### src/rtl/gen_scheduler_pkg.sv
// Shared definitions for the Game of Life generation scheduler:
// FSM state encodings, speed-to-period mapping and the default debounce length.
package gen_scheduler_pkg;

  typedef enum logic [1:0] {
    ST_IDLE = 2'd0,
    ST_ARM  = 2'd1,
    ST_GEN  = 2'd2,
    ST_LOAD = 2'd3
  } state_e;

  localparam int PERIOD_SPD0      = 60;
  localparam int PERIOD_SPD1      = 15;
  localparam int PERIOD_SPD2      = 4;
  localparam int PERIOD_SPD3      = 1;
  localparam int DEBOUNCE_DEFAULT = 250000;

  // Frame counter compare value (period - 1) for a given speed code.
  function automatic logic [5:0] period_m1(input logic [1:0] spd);
    case (spd)
      2'b00:   return 6'(PERIOD_SPD0 - 1);
      2'b01:   return 6'(PERIOD_SPD1 - 1);
      2'b10:   return 6'(PERIOD_SPD2 - 1);
      default: return 6'(PERIOD_SPD3 - 1);
    endcase
  endfunction

endpackage

### src/rtl/gen_scheduler_btn_debounce.sv
// Button conditioner: 2-FF synchroniser, plus a stability filter when
// GOL_BTN_DEBOUNCE_EN is defined. Outputs a clean level only.
module btn_debounce
  import gen_scheduler_pkg::*;
#(
  parameter int DEBOUNCE_CYCLES = DEBOUNCE_DEFAULT
) (
  input  logic clk,
  input  logic rst,
  input  logic btn,
  output logic level
);

  logic sync1_q, sync2_q;

  always_ff @(posedge clk) begin
    if (rst) begin
      sync1_q <= 1'b0;
      sync2_q <= 1'b0;
    end else begin
      sync1_q <= btn;
      sync2_q <= sync1_q;
    end
  end

`ifdef GOL_BTN_DEBOUNCE_EN
  localparam int DB_W = $clog2(DEBOUNCE_CYCLES + 1);

  logic [DB_W-1:0] db_cnt_q, db_cnt_d;
  logic            level_q, level_d;

  // Any cycle where the input agrees with the accepted level restarts the count.
  always_comb begin
    db_cnt_d = '0;
    level_d  = level_q;
    if (sync2_q != level_q) begin
      if (db_cnt_q == DB_W'(DEBOUNCE_CYCLES - 1)) begin
        level_d = sync2_q;
      end else begin
        db_cnt_d = db_cnt_q + 1'b1;
      end
    end
  end

  always_ff @(posedge clk) begin
    if (rst) begin
      db_cnt_q <= '0;
      level_q  <= 1'b0;
    end else begin
      db_cnt_q <= db_cnt_d;
      level_q  <= level_d;
    end
  end

  assign level = level_q;
`else
  // Synchroniser only; the debounce length has no effect in this build.
  if (DEBOUNCE_CYCLES >= 0) begin : g_sync_only
    assign level = sync2_q;
  end
`endif

endmodule

### src/rtl/gen_scheduler.sv
// Frame-synchronous generation/load request scheduler for the Conway datapath.
// Button filtering depends on GOL_BTN_DEBOUNCE_EN (see btn_debounce).
module gen_scheduler
  import gen_scheduler_pkg::*;
#(
  parameter int DEBOUNCE_CYCLES = DEBOUNCE_DEFAULT,
  parameter int CNT_W           = 16
) (
  input  logic             clk,
  input  logic             rst,
  input  logic             run,
  input  logic             step_btn,
  input  logic             load_btn,
  input  logic [1:0]       speed,
  input  logic             vsync,
  output logic             gen_req,
  output logic             load_req,
  input  logic             ack,
  output logic             busy,
  output logic [CNT_W-1:0] gen_count
);

  logic             step_lvl, load_lvl;
  logic             vsync_q, step_prev_q, load_prev_q;
  logic             frame_edge, step_rise, load_rise, gen_hit;
  logic [5:0]       frame_cnt_q, frame_cnt_d;
  logic             gen_pend_q, gen_pend_d;
  logic             step_pend_q, step_pend_d;
  logic             load_pend_q, load_pend_d;
  state_e           state_q;
  logic             gen_req_q, load_req_q;
  logic [CNT_W-1:0] gen_count_q;

  btn_debounce #(.DEBOUNCE_CYCLES(DEBOUNCE_CYCLES)) u_step_db (
    .clk(clk), .rst(rst), .btn(step_btn), .level(step_lvl)
  );

  btn_debounce #(.DEBOUNCE_CYCLES(DEBOUNCE_CYCLES)) u_load_db (
    .clk(clk), .rst(rst), .btn(load_btn), .level(load_lvl)
  );

  assign frame_edge = vsync_q & ~vsync;
  assign step_rise  = step_lvl & ~step_prev_q;
  assign load_rise  = load_lvl & ~load_prev_q;

  always_comb begin
    frame_cnt_d = frame_cnt_q;
    gen_hit     = 1'b0;
    if (!run) begin
      frame_cnt_d = '0;
    end else if (frame_edge) begin
      if (frame_cnt_q >= period_m1(speed)) begin
        gen_hit     = 1'b1;
        frame_cnt_d = '0;
      end else begin
        frame_cnt_d = frame_cnt_q + 1'b1;
      end
    end
  end

  // Completion clears first so that a request arriving in the same cycle survives.
  always_comb begin
    gen_pend_d  = gen_pend_q;
    step_pend_d = step_pend_q;
    load_pend_d = load_pend_q;
    if (ack && (state_q == ST_GEN || state_q == ST_LOAD)) begin
      gen_pend_d  = 1'b0;
      step_pend_d = 1'b0;
    end
    if (ack && state_q == ST_LOAD) load_pend_d = 1'b0;
    if (run) step_pend_d = 1'b0;
    if (gen_hit) gen_pend_d = 1'b1;
    if (step_rise && !run) step_pend_d = 1'b1;
    if (load_rise) load_pend_d = 1'b1;
  end

  always_ff @(posedge clk) begin
    if (rst) begin
      vsync_q     <= 1'b0;
      step_prev_q <= 1'b0;
      load_prev_q <= 1'b0;
      frame_cnt_q <= '0;
      gen_pend_q  <= 1'b0;
      step_pend_q <= 1'b0;
      load_pend_q <= 1'b0;
    end else begin
      vsync_q     <= vsync;
      step_prev_q <= step_lvl;
      load_prev_q <= load_lvl;
      frame_cnt_q <= frame_cnt_d;
      gen_pend_q  <= gen_pend_d;
      step_pend_q <= step_pend_d;
      load_pend_q <= load_pend_d;
    end
  end

  // IDLE also services on a frame edge so a free-run hit is issued on the very frame it lands.
  always_ff @(posedge clk) begin
    if (rst) begin
      state_q     <= ST_IDLE;
      gen_req_q   <= 1'b0;
      load_req_q  <= 1'b0;
      gen_count_q <= '0;
    end else begin
      case (state_q)
        ST_IDLE, ST_ARM: begin
          if (frame_edge && load_pend_d) begin
            state_q    <= ST_LOAD;
            load_req_q <= 1'b1;
          end else if (frame_edge && (gen_pend_d || step_pend_d)) begin
            state_q   <= ST_GEN;
            gen_req_q <= 1'b1;
          end else if (gen_pend_d || step_pend_d || load_pend_d) begin
            state_q <= ST_ARM;
          end else begin
            state_q <= ST_IDLE;
          end
        end
        ST_GEN: begin
          if (ack) begin
            state_q     <= ST_IDLE;
            gen_req_q   <= 1'b0;
            gen_count_q <= gen_count_q + 1'b1;
          end
        end
        ST_LOAD: begin
          if (ack) begin
            state_q     <= ST_IDLE;
            load_req_q  <= 1'b0;
            gen_count_q <= '0;
          end
        end
        default: state_q <= ST_IDLE;
      endcase
    end
  end

  assign gen_req   = gen_req_q;
  assign load_req  = load_req_q;
  assign busy      = (state_q != ST_IDLE);
  assign gen_count = gen_count_q;

endmodule

### config.mk
export PLATFORM = ihp-sg13g2
export DESIGN_NAME = gen_scheduler
export DESIGN_NICKNAME = d
export VERILOG_FILES = /design/src/rtl/gen_scheduler_pkg.sv /design/src/rtl/gen_scheduler_btn_debounce.sv /design/src/rtl/gen_scheduler.sv
export SDC_FILE = /design/constraint.sdc
export NUM_CORES = 1
export LEC_CHECK = 0
export BUFFER_PORTS_ARGS = -buffer_cell sg13g2_buf_1
export CAP_MARGIN = 20
export CORE_ASPECT_RATIO = 0.8
export CORE_MARGIN = 20
export CORE_UTILIZATION = 45
export CTS_BUF_LIST = sg13g2_buf_8
export CTS_CLUSTER_DIAMETER = 80
export DETAILED_ROUTE_END_ITERATION = 7
export MAX_ROUTING_LAYER = Metal4
export PLACE_DENSITY = 0.66
export SLEW_MARGIN = 5
export SYNTH_ARGS = -nofsm -noshare
export SYNTH_HDL_FRONTEND = slang
export SYNTH_SLANG_ARGS = --single-unit
### constraint.sdc
create_clock -name clk -period 1.6 [get_ports clk]
set_clock_uncertainty 0.1 [all_clocks]
set_input_delay 0.16 -clock clk [delete_from_list [all_inputs] [get_ports clk]]
set_output_delay 0.16 -clock clk [all_outputs]
set_load 0.03 [all_outputs]
; ---- After elaboration in Yosys (flattened, before gate mapping)
; Index checks and enable logic that the tools add are counted.
[totals]
register_bits = 36
input_bits = 9
output_inout_bits = 19
wordCells = 85
[classes]
addsub = 2
order_cmp = 1
eq_ne = 11
mux = 28
bitwise = 7
reduce_logical = 21
[ops]
columns = operator, count
row1 = $mux 16, 2
row2 = $pmux 16 s2, 1
row3 = $mux 6, 3
row4 = $pmux 6 s3, 1
row5 = $add 16x1->16 const B, 1
row6 = $mux 1, 15
row7 = $ne 2x2->1 const B, 5
row8 = $reduce_bool 2->1, 4
row9 = $add 6x1->6 const B, 1
row10 = $eq 2x2->1 const B, 3
row11 = $ge 6x6->1, 1
row12 = $mux 2, 3
row13 = $reduce_and 3->1, 2
row14 = $reduce_or 2->1, 3
row15 = $logic_and 1x1->1, 5
row16 = $eq 2x1->1 const B, 2
row17 = $logic_not 2->1, 2
row18 = $not 1->1, 4
row19 = $pmux 1 s2, 2
row20 = $pmux 2 s2, 1
row21 = $reduce_and 4->1, 1
row22 = $and 1x1->1, 3
row23 = $logic_or 1x1->1, 3
row24 = $ne 2x1->1 const B, 1
row25 = $logic_not 1->1, 1

; ---- Logic depth before layout (Yosys ltp)
; Gate-level depths: netlist of run 1.
[depth]
ltp_word = 15
mapped_depth = 7
mapped_depth_nobuf = 5

; ---- Hierarchy
; Synthesis of run 1 repeated with hierarchy kept, for this count alone.
[hier_totals]
hier_cells = 201
hier_area_um2 = 3289.4
[by_module_without_submodules]
columns = module, instances, cells_each, area_per_inst_um2, seq_area_each_um2
row1 = gen_scheduler, 1, 191, 3042.6, 1567.6
row2 = btn_debounce, 2, 5, 123.4, 98.0

; ---- Worst setup path before layout of run 1
; No wires, ideal clock.
[synth_path]
path_type = register -> register
from = register gen_count_q[4], in the netlist gen_count[4]
to = register gen_count_q[14], in the netlist gen_count[14]
setup_ns = 0.122
arrival_ns = 1.135
t_required_ns = 1.378
slack_ns = 0.243
path_stages_with_launch = 6
path_buffers = 0
period_less_slack_ns = 1.357
path_cell_list = dfrbpq_1 nand4_1 nor4_2 nand3_1 mux2_1 a21oi_2
[synth_via]
elab_chain_len = 3
[synth_rtl]
columns = item, line
row1 = "start, declared", gen_scheduler.sv:32  ; logic [CNT_W-1:0] gen_count_q;
row2 = "start signal, assigned", gen_scheduler.sv:123  ; gen_count_q <= gen_count_q + 1'b1;
row3 = $add 16x1->16, gen_scheduler.sv:123
row4 = $mux 16, gen_scheduler.sv:120  ; if (ack) begin
row5 = $pmux 16 s2, gen_scheduler.sv:105  ; case (state_q)
; Every way passes these cells. The select of a mux whose other input is x is not followed.
; A chain may end at the register's enable or synchronous reset.

; ---- Worst setup path after layout of run 1
[layout_path]
from = register gen_count_q[4], in the netlist gen_count[4]
to = register gen_count_q[15], in the netlist gen_count[15]
; Same word-level chain as after synthesis.

==> flow_summary.ini, run 1 <==
[outcome]
status = finished clean

[critical_path]
path_cells = nand4_1 -> nor4_2 -> nand4_1 -> xor2_1 -> nor2_1
crit_type = flip-flop to flip-flop
worst-path-max-fanout = 6
cp-end-kind = flip-flop
crit_cells = 5
cp_slowest_cell = nor4_2
crit_path_start = gen_count[4]$_SDFFE_PP0P_
crit_family = simple AND/OR/NAND/NOR gates
crit_arrival_ns = 1.34
crit_required_ns = 1.55
critPathLaunchType = flip-flop
slowest_delay_ns = 0.32
reg2regPathDepth = 5
crit_top_cell = nand4_1
path_buf_inv = 0
r2r-start = gen_count[4]$_SDFFE_PP0P_

[clocking]
cts.sinks = 36
root_buffer = buf_8
postCtsHoldBufs = 0
tritoncts = built
cts_buffer_depth = 2
ctsResizeCount = 0
numCtsBuffers = 9
htreeDepth = 3
postCtsSetupBuffers = 0
clk_pin_slew_ns = 0.03
clk_latency_ns = 0.17

[drt]
vias_per_cell = 5.35
wl_um = 5740
wl_per_cell_um = 20.5
first_iter_violations = 59
wl_metal3_um = 2840
vias = 1497
dr.pass1.iters = 4
wl_metal2_um = 2840
antenna_left = 0
drc = 0
routed-wl-metal4_um = 62

[power_and_ir_drop]
power_mw = 1.99
ir_worst_vdd_mv = 4.03
p_leak_nw = 195
pwr_density_cell_nw_per_um2 = 493

[placed_design]
dp_hpwl_um = 4400
io_buffers = 27
gp_congestion = 0.587
dpl.cell_count = 267

[grt]
grt_max_degree = 9
grt_pass1_vias = 1610
grt_pass1_wl_um = 9420
grtUsageTotal = 0.0741
grt_antenna_before_repair = 0
grt.overflow.total = 0

[logic_synthesis]
yosys_register_bits = 36
synth.top_cell.area_share = 0.525
yosysUniqueCellTypes = 34
yosysWarnings = 1
yosys.area.top_type = dfrbpq_1
ys.flop_type = dfrbpq_1
synthTopCellsByArea = dfrbpq_1 52%, nor2_1 5.6%, a21oi_1 5.4%
synth-seq-area-share = 0.525
syn-instance-count = 204
syn_area_um2 = 3360
syn_avg_cell_area_um2 = 16.5

[min_path]
hp-start = step_btn
holdPathStages = 2
hp-class = input port to flip-flop

[sta]
max_slew_margin = 0.870
clock.fmax_mhz = 721
tightest_slew_ns = 0.327
hold_viol_final = 0
drv_fanout = 0
period_needed_ns = 1.39
rsz0062_at_grt = no
final.setup.tns_ns = 0
setup_viol = 0
slew_viol_final = 0
whs_ns = 0.0334
fin_crit_sh = 0.867

[final_layout]
post_layout_nonfiller_instances = 280
fillers = 384
register_area_um2 = 1760
layout_common_cells = 36 x dfrbpq_1, 36 x tiehi, 36 x buf_1, 26 x nor2_1, 20 x a21oi_1
multi_input_area_um2 = 1490
nets = 287
n_antenna_cell = 0
syn2layout_area_growth_pct = 19.8
drive_above_1_share = 0.0500

[floorplan]
die_h_um = 117
die_area_um2 = 16000
ios = 28
tap_cells = 0
rows = 19
core_um2 = 6930
start_util = 0.485
die_width_um = 137

[run]
cap_violations = 0
[path summary, 6_finish.rpt]
| check | end | slack (ns) |
|---|---|---|
| worst min register to register | u_step_db.level$_SDFF_PP0_ | 0.16 |
| worst max-delay path | gen_count[15]$_SDFFE_PP0P_ | 0.21 |
| worst max register to register | gen_count[15]$_SDFFE_PP0P_ | 0.21 |
| worst min-delay path | u_step_db.sync1_q$_SDFF_PP0_ | 0.03 |
[area by class of cell]
cell class / count / share of cell area
Tie cell: 36 / 0.0649
Inverter: 4 / 0.00541
Clock buffer: 9 / 0.0527
Clock inverter: 4 / 0.00541
Multi-Input combinational cell: 155 / 0.369
Timing Repair Buffer: 36 / 0.0649
Sequential cell: 36 / 0.438
[sequential cells by signal, indices dropped and copies added (netlist names)]
name,count
gen_count,16
frame_cnt_q,6
state_q,2
gen_pend_q,1
gen_req,1
load_pend_q,1
load_prev_q,1
load_req,1
step_pend_q,1
step_prev_q,1
u_load_db.level,1
u_load_db.sync1_q,1
u_step_db.level,1
u_step_db.sync1_q,1
vsync_q,1
[layer usage]
layer | part of all wire | track usage
Metal5 | 0 | -
Metal4 | 0.011 | 0
Metal2 | 0.49 | 0.118
Metal3 | 0.49 | 0.0981
[report_power, final]
part           switching, mW  internal, mW
clock                  0.251         0.420
combinational         0.0488        0.0245
sequential           0.00660          1.24
[through the flow]
stage | util | worst slack (ns) | cell area [µm²]
floorplan | - | 0.243 | 3620
detailed placement | 0.548 | 0.214 | 3790
CTS | 0.581 | 0.205 | 4030
finish | 0.581 | 0.213 | 4030
global placement | 0.548 | 0.264 | 3790
global route | 0.581 | 0.0626 | 4030
[synth_stat cells, types with 2 or more instances]
cell type,instances
or3_1,2
a221oi_1,2
o21ai_1,12
nand3b_1,3
nand2_1,13
dfrbpq_1,36
nor4_1,2
inv_1,4
xor2_1,6
or2_1,2
buf_1,5
a22oi_1,4
nand3_1,14
nor2b_1,11
xnor2_1,2
nor3_1,7
nor2_1,26
nand4_1,7
nand2b_1,9
a21o_1,2
and2_1,3
a21oi_1,20
[kinds of logic after synthesis]
kind of cell / count (synthesis) / share of synthesized area
simple gates: 105 / 0.282
flops: 36 / 0.525
other cells: 1 / 0.00216
mux: 1 / 0.00540
compound gates: 41 / 0.120
buf+inv: 12 / 0.0313
xor+xnor: 8 / 0.0345
No activity file was read; power rests on OpenSTA's default activity.
==> inputs of run 2 (changes only) <==
--- a/config.mk
+++ b/config.mk
@@ -14,8 +14,9 @@
 export CTS_CLUSTER_DIAMETER = 80
 export DETAILED_ROUTE_END_ITERATION = 7
 export MAX_ROUTING_LAYER = Metal4
-export PLACE_DENSITY = 0.66
+export PLACE_DENSITY = 0.67
 export SLEW_MARGIN = 5
 export SYNTH_ARGS = -nofsm -noshare
 export SYNTH_HDL_FRONTEND = slang
+export SYNTH_HIERARCHICAL = 1
 export SYNTH_SLANG_ARGS = --single-unit
==> run 2 against run 1 <==
Compared with the run above: critical path depth unchanged; via count grew 0.20%; first-iteration DRC count grew 3.4%; fmax is 6.6% higher; global-route usage fell by 0.17 points; hold slack gained 0.0010 ns; combinational power down 12%; cell area fell by 1.4%; synthesized cell count shrank 1.5%; sequential share of layout area grew 0.60 points; highest routed layer unchanged.
==> flow_summary.ini, run 2 <==
[outcome]
status = finished clean

[drt]
wl_metal2_um = 2880
vias = 1500
drc = 0
wl_per_cell_um = 19.8
dr.pass1.iters = 4
antenna_left = 0
first_iter_violations = 61
vias_per_cell = 5.43
wl_metal3_um = 2530
wl_um = 5470
routed-wl-metal4_um = 65

[clocking]
clk_pin_slew_ns = 0.03
cts.sinks = 36
ctsResizeCount = 0
root_buffer = buf_8
tritoncts = built
htreeDepth = 3
clk_latency_ns = 0.17
postCtsSetupBuffers = 0
numCtsBuffers = 9
postCtsHoldBufs = 0
cts_buffer_depth = 2

[logic_synthesis]
ys.flop_type = dfrbpq_1
synth.top_cell.area_share = 0.536
yosys.area.top_type = dfrbpq_1
yosysWarnings = 5
synthTopCellsByArea = dfrbpq_1 54%, nor2_1 6.8%, a21oi_1 4.1%
yosysUniqueCellTypes = 29
yosys-top-cells-count = 36 x dfrbpq_1, 31 x nor2_1, 15 x a21oi_1
syn_area_um2 = 3290
yosys_register_bits = 36
yosysMostFrequentCell = dfrbpq_1
syn-instance-count = 201
synth-seq-area-share = 0.536
syn_avg_cell_area_um2 = 16.4

[floorplan]
core_um2 = 6830
ios = 28
die_area_um2 = 15800
die_h_um = 116
die_width_um = 136
tap_cells = 0
rows = 19
start_util = 0.482

[sta]
fin_crit_sh = 0.813
slew_viol_final = 0
hold_viol_final = 0
drv_fanout = 0
rsz0062_at_grt = no
period_needed_ns = 1.30
setup_viol = 0
tightest_slew_ns = 0.286
final.setup.tns_ns = 0
max_slew_margin = 0.886
setup_slack_ns = 0.299
clock.fmax_mhz = 769
whs_ns = 0.0344

[final_layout]
largest_register_ff_count = 16
post-route-cell-area_um2 = 3970
drive_above_1_share = 0.0435
layout_common_cells = 36 x dfrbpq_1, 36 x tiehi, 33 x buf_1, 31 x nor2_1, 15 x a21oi_1
post_layout_nonfiller_instances = 276
nets = 283
finish.utilization = 0.582
n_antenna_cell = 0
syn2layout_area_growth_pct = 20.8

[grt]
grt_antenna_before_repair = 0
grt.overflow.total = 0
grt_pass1_wl_um = 9090
grt_max_degree = 9
grt_pass1_vias = 1572
grtUsageTotal = 0.0724

[critical_path]
cp_slowest_cell = nor4_2
crit_type = flip-flop to flip-flop
slowest_delay_ns = 0.27
crit_required_ns = 1.54
path_cells = nand3_1 -> nor4_2 -> and3_1 -> nand4_1 -> a21oi_1
cp-end-kind = flip-flop
crit_arrival_ns = 1.24
critPathLaunchType = flip-flop
worst-path-max-fanout = 5

[run]
cap_violations = 0

[power_and_ir_drop]
power_mw = 1.97
p_leak_nw = 190
ir_worst_vdd_mv = 5.21
pwr_density_cell_nw_per_um2 = 495

[min_path]
hp-class = input port to flip-flop

[placed_design]
io_buffers = 27
dp_hpwl_um = 4280
dpl.cell_count = 263
place_area_um2 = 3740
gp_congestion = 0.581
pre_cts_ws_ns = 0.293
## run 2: cell count changes in the layout (fill, tap and decap cells not counted), sizes merged, moves of 2 or more
cell,before,now
nand3b,3,1
nand2b,10,7
inv,8,14
buf,45,42
o21ai,12,14
nand3,14,8
nand2,14,12
xnor2,2,9
and3,0,3
a21oi,21,15
nor2,26,31
## run 2: kinds of logic after synthesis
group / after synthesis / synth area share
simple gates: 100 / 0.272
flops: 36 / 0.536
compound gates: 34 / 0.0981
xor+xnor: 14 / 0.0618
buf+inv: 14 / 0.0254
other cells: 3 / 0.00662
## run 2: path summary, 6_finish.rpt
path	endpoint	depth (start not counted)	start	slack [ns]
worst max-delay path	gen_count[13]$_SDFFE_PP0P_	5	gen_count[4]$_SDFFE_PP0P_	0.30
worst min-delay path	u_step_db/sync1_q$_SDFF_PP0_	2	step_btn	0.03
worst max register to register	gen_count[13]$_SDFFE_PP0P_	5	gen_count[4]$_SDFFE_PP0P_	0.30
worst min register to register	u_step_db/level$_SDFF_PP0_	1	u_step_db/sync1_q$_SDFF_PP0_	0.16
## run 2: final cells by class
class / instances / area [µm²]
clock inverter: 4 / 21.8
sequential: 36 / 1760
timing repair buffer: 33 / 240
inverter: 10 / 54.4
tie: 36 / 261
multi-input combinational: 148 / 1420
fill: 393 / 2850
clock buffer: 9 / 212
## run 2: critical path, delay by kind of cell, from the launching register on
family | cells | cell delay (ns)
and+or+nand+nor | 4 | 0.76
DFF | 1 | 0.22
AOI/OAI and AO/OA | 1 | 0.09
## run 2: power by group
part,switching [mW],internal [mW]
Combinational,0.0421,0.0227
Sequential,0.00572,1.23
Clock,0.244,0.419
Total,0.292,1.68
## run 2: per-layer routing
metal   global-route usage  up-vias  part of all wire
Metal5                   -        -                 0
Metal1                   -      830                 -
Metal3              0.0896       19              0.46
Metal4                   0        0             0.012
Metal2               0.123      651              0.53
==> inputs of run 3 (changes only) <==
==> constraint.sdc (replaced) <==
create_clock -name clk -period 1.31 [get_ports clk]
set_clock_uncertainty 0.1 [all_clocks]
set_input_delay 0.131 -clock clk [delete_from_list [all_inputs] [get_ports clk]]
set_output_delay 0.131 -clock clk [all_outputs]
set_load 0.03 [all_outputs]
==> run 3 against run 2 <==
Compared with the run above: combinational power rose by 31%; routed wire length rose by 2.6%; cell area rose by 1.9%; register-to-register slack got worse by 0.21 ns; die area did not move; count of clock-buffer cells in the layout did not move; largest cell class unchanged; core utilization rose by 1.1 points; critical path type unchanged; total power rose by 23%; sequential power rose by 22%.
==> flow_summary.ini, run 3 (same netlist as run 2, synthesis figures left out) <==
[final_layout]
n_antenna_cell = 0
fillers = 396
syn2layout_area_growth_pct = 23.1
layout_common_cells = 41 x buf_1, 36 x dfrbpq_1, 36 x tiehi, 31 x nor2_1, 15 x a21oi_1
nets = 292
final_common_cell = buf_1
largest_register_ff_count = 16
register_area_um2 = 1760
drive_above_1_share = 0.0421
multi_input_area_um2 = 1420

[grt]
gr-usage-metal2 = 0.120
grt_max_degree = 9
use_metal3 = 0.0987
grt_util_metal4 = 0
grt_pass1_wl_um = 9430
grt_pass1_vias = 1604
grtUsageTotal = 0.0749
gr-max-usage-layer = Metal2
grt_antenna_before_repair = 0
grt.overflow.total = 0

[clocking]
numCtsBuffers = 9
cts_buffer_depth = 2
postCtsSetupBuffers = 0
tritoncts = built
clk_pin_slew_ns = 0.03
htreeDepth = 3
clk_latency_ns = 0.17
cts.sinks = 36
root_buffer = buf_8

[drt]
drc = 0
wl_um = 5610
wl_per_cell_um = 19.7
vias = 1519
vias_per_cell = 5.33
antenna_left = 0
first_iter_violations = 50
dr.pass1.iters = 4

[sta]
clock.fmax_mhz = 818
tightest_slew_ns = 0.295
drv_fanout = 0
hold_viol_final = 0
period_needed_ns = 1.22
fin_crit_sh = 0.933
rsz0062_at_grt = no
slew_viol_final = 0
whs_ns = 0.0105
max_slew_margin = 0.882
setup_viol = 0
final.setup.tns_ns = 0

[critical_path]
path_cells = nand3_1 -> or4_1 -> nor4_1 -> xnor2_1 -> nor2_1
worst-path-max-fanout = 4
crit_arrival_ns = 1.17
crit_type = flip-flop to flip-flop
crit_required_ns = 1.26
critPathLaunchType = flip-flop
cp_slowest_cell = or4_1
cp-end-kind = flip-flop
slowest_delay_ns = 0.28

[power_and_ir_drop]
p_leak_nw = 185
ir_worst_vdd_mv = 5.71
power_mw = 2.42
pwr_density_cell_nw_per_um2 = 597

[outcome]
status = finished clean

[floorplan]
die_area_um2 = 15800
die_width_um = 136
start_util = 0.482
core_um2 = 6830
ios = 28
tap_cells = 0
die_h_um = 116
rows = 19

[placed_design]
dp_hpwl_um = 4220
gp_congestion = 0.582
io_buffers = 27

[run]
cap_violations = 0

[min_path]
hp-class = input port to flip-flop
## run 3: changes by cell type in the layout (fill, tap and decap cells not counted)
| cell | previous run | this run |
|---|---|---|
| dlygate4sd3_1 | 0 | 1 |
| buf_1 | 33 | 41 |
## run 3: report_power, final
part | internal [mW] | switching (mW)
combinational | 0.0312 | 0.0535
sequential | 1.51 | 0.00622
clock | 0.513 | 0.305
## run 3: area by class of cell
type / instances / area share
Multi-Input combinational cell: 148 / 0.351
Clock buffer: 9 / 0.0524
Timing Repair Buffer: 42 / 0.0775
Sequential cell: 36 / 0.436
Tie cell: 36 / 0.0645
Inverter: 10 / 0.0134
Clock inverter: 4 / 0.00538
## run 3: per-stage QoR
| step | utilization | setup slack [ns] | std cells | cell area [µm²] |
|---|---|---|---|---|
| global placement | 0.556 | 0.135 | 271 | 3800 |
| floorplan | - | 0.0350 | 234 | 3530 |
| finish | 0.593 | 0.0871 | 285 | 4050 |
| CTS | 0.593 | 0.0875 | 285 | 4050 |
| global route | 0.593 | 0.000443 | 285 | 4050 |
| detailed placement | 0.556 | 0.102 | 271 | 3800 |
## run 3: path summary, 6_finish.rpt
check	startpoint	endpoint	slack, ns	cells past startpoint
max	gen_count[4]$_SDFFE_PP0P_	gen_count[15]$_SDFFE_PP0P_	0.09	5
min	load_btn	u_load_db/sync1_q$_SDFF_PP0_	0.01	2
max reg2reg	gen_count[4]$_SDFFE_PP0P_	gen_count[15]$_SDFFE_PP0P_	0.09	5
min reg2reg	u_step_db/sync1_q$_SDFF_PP0_	u_step_db/level$_SDFF_PP0_	0.16	1
## run 3: repair_timing
action                                  4_1_cts  5_1_grt
gates resized for setup                       0        0
endpoints found under the setup margin        0        1
hold buffers                                  1        0
endpoints found under the hold margin         1        0
## run 3: metal layers
| layer | vias to the layer above | wire length (µm) |
|---|---|---|
| Metal1 | 840 | - |
| Metal2 | 657 | 2800 |
| Metal3 | 22 | 2680 |
| Metal4 | 0 | 131 |
| Metal5 | - | 0 |
## run 3: worst max-delay path, delay by kind of cell, from the launching register on
kind / cells / cell delay, ns
AND/OR/NAND/NOR: 4 / 0.66
XOR/XNOR: 1 / 0.13
flip-flops: 1 / 0.21
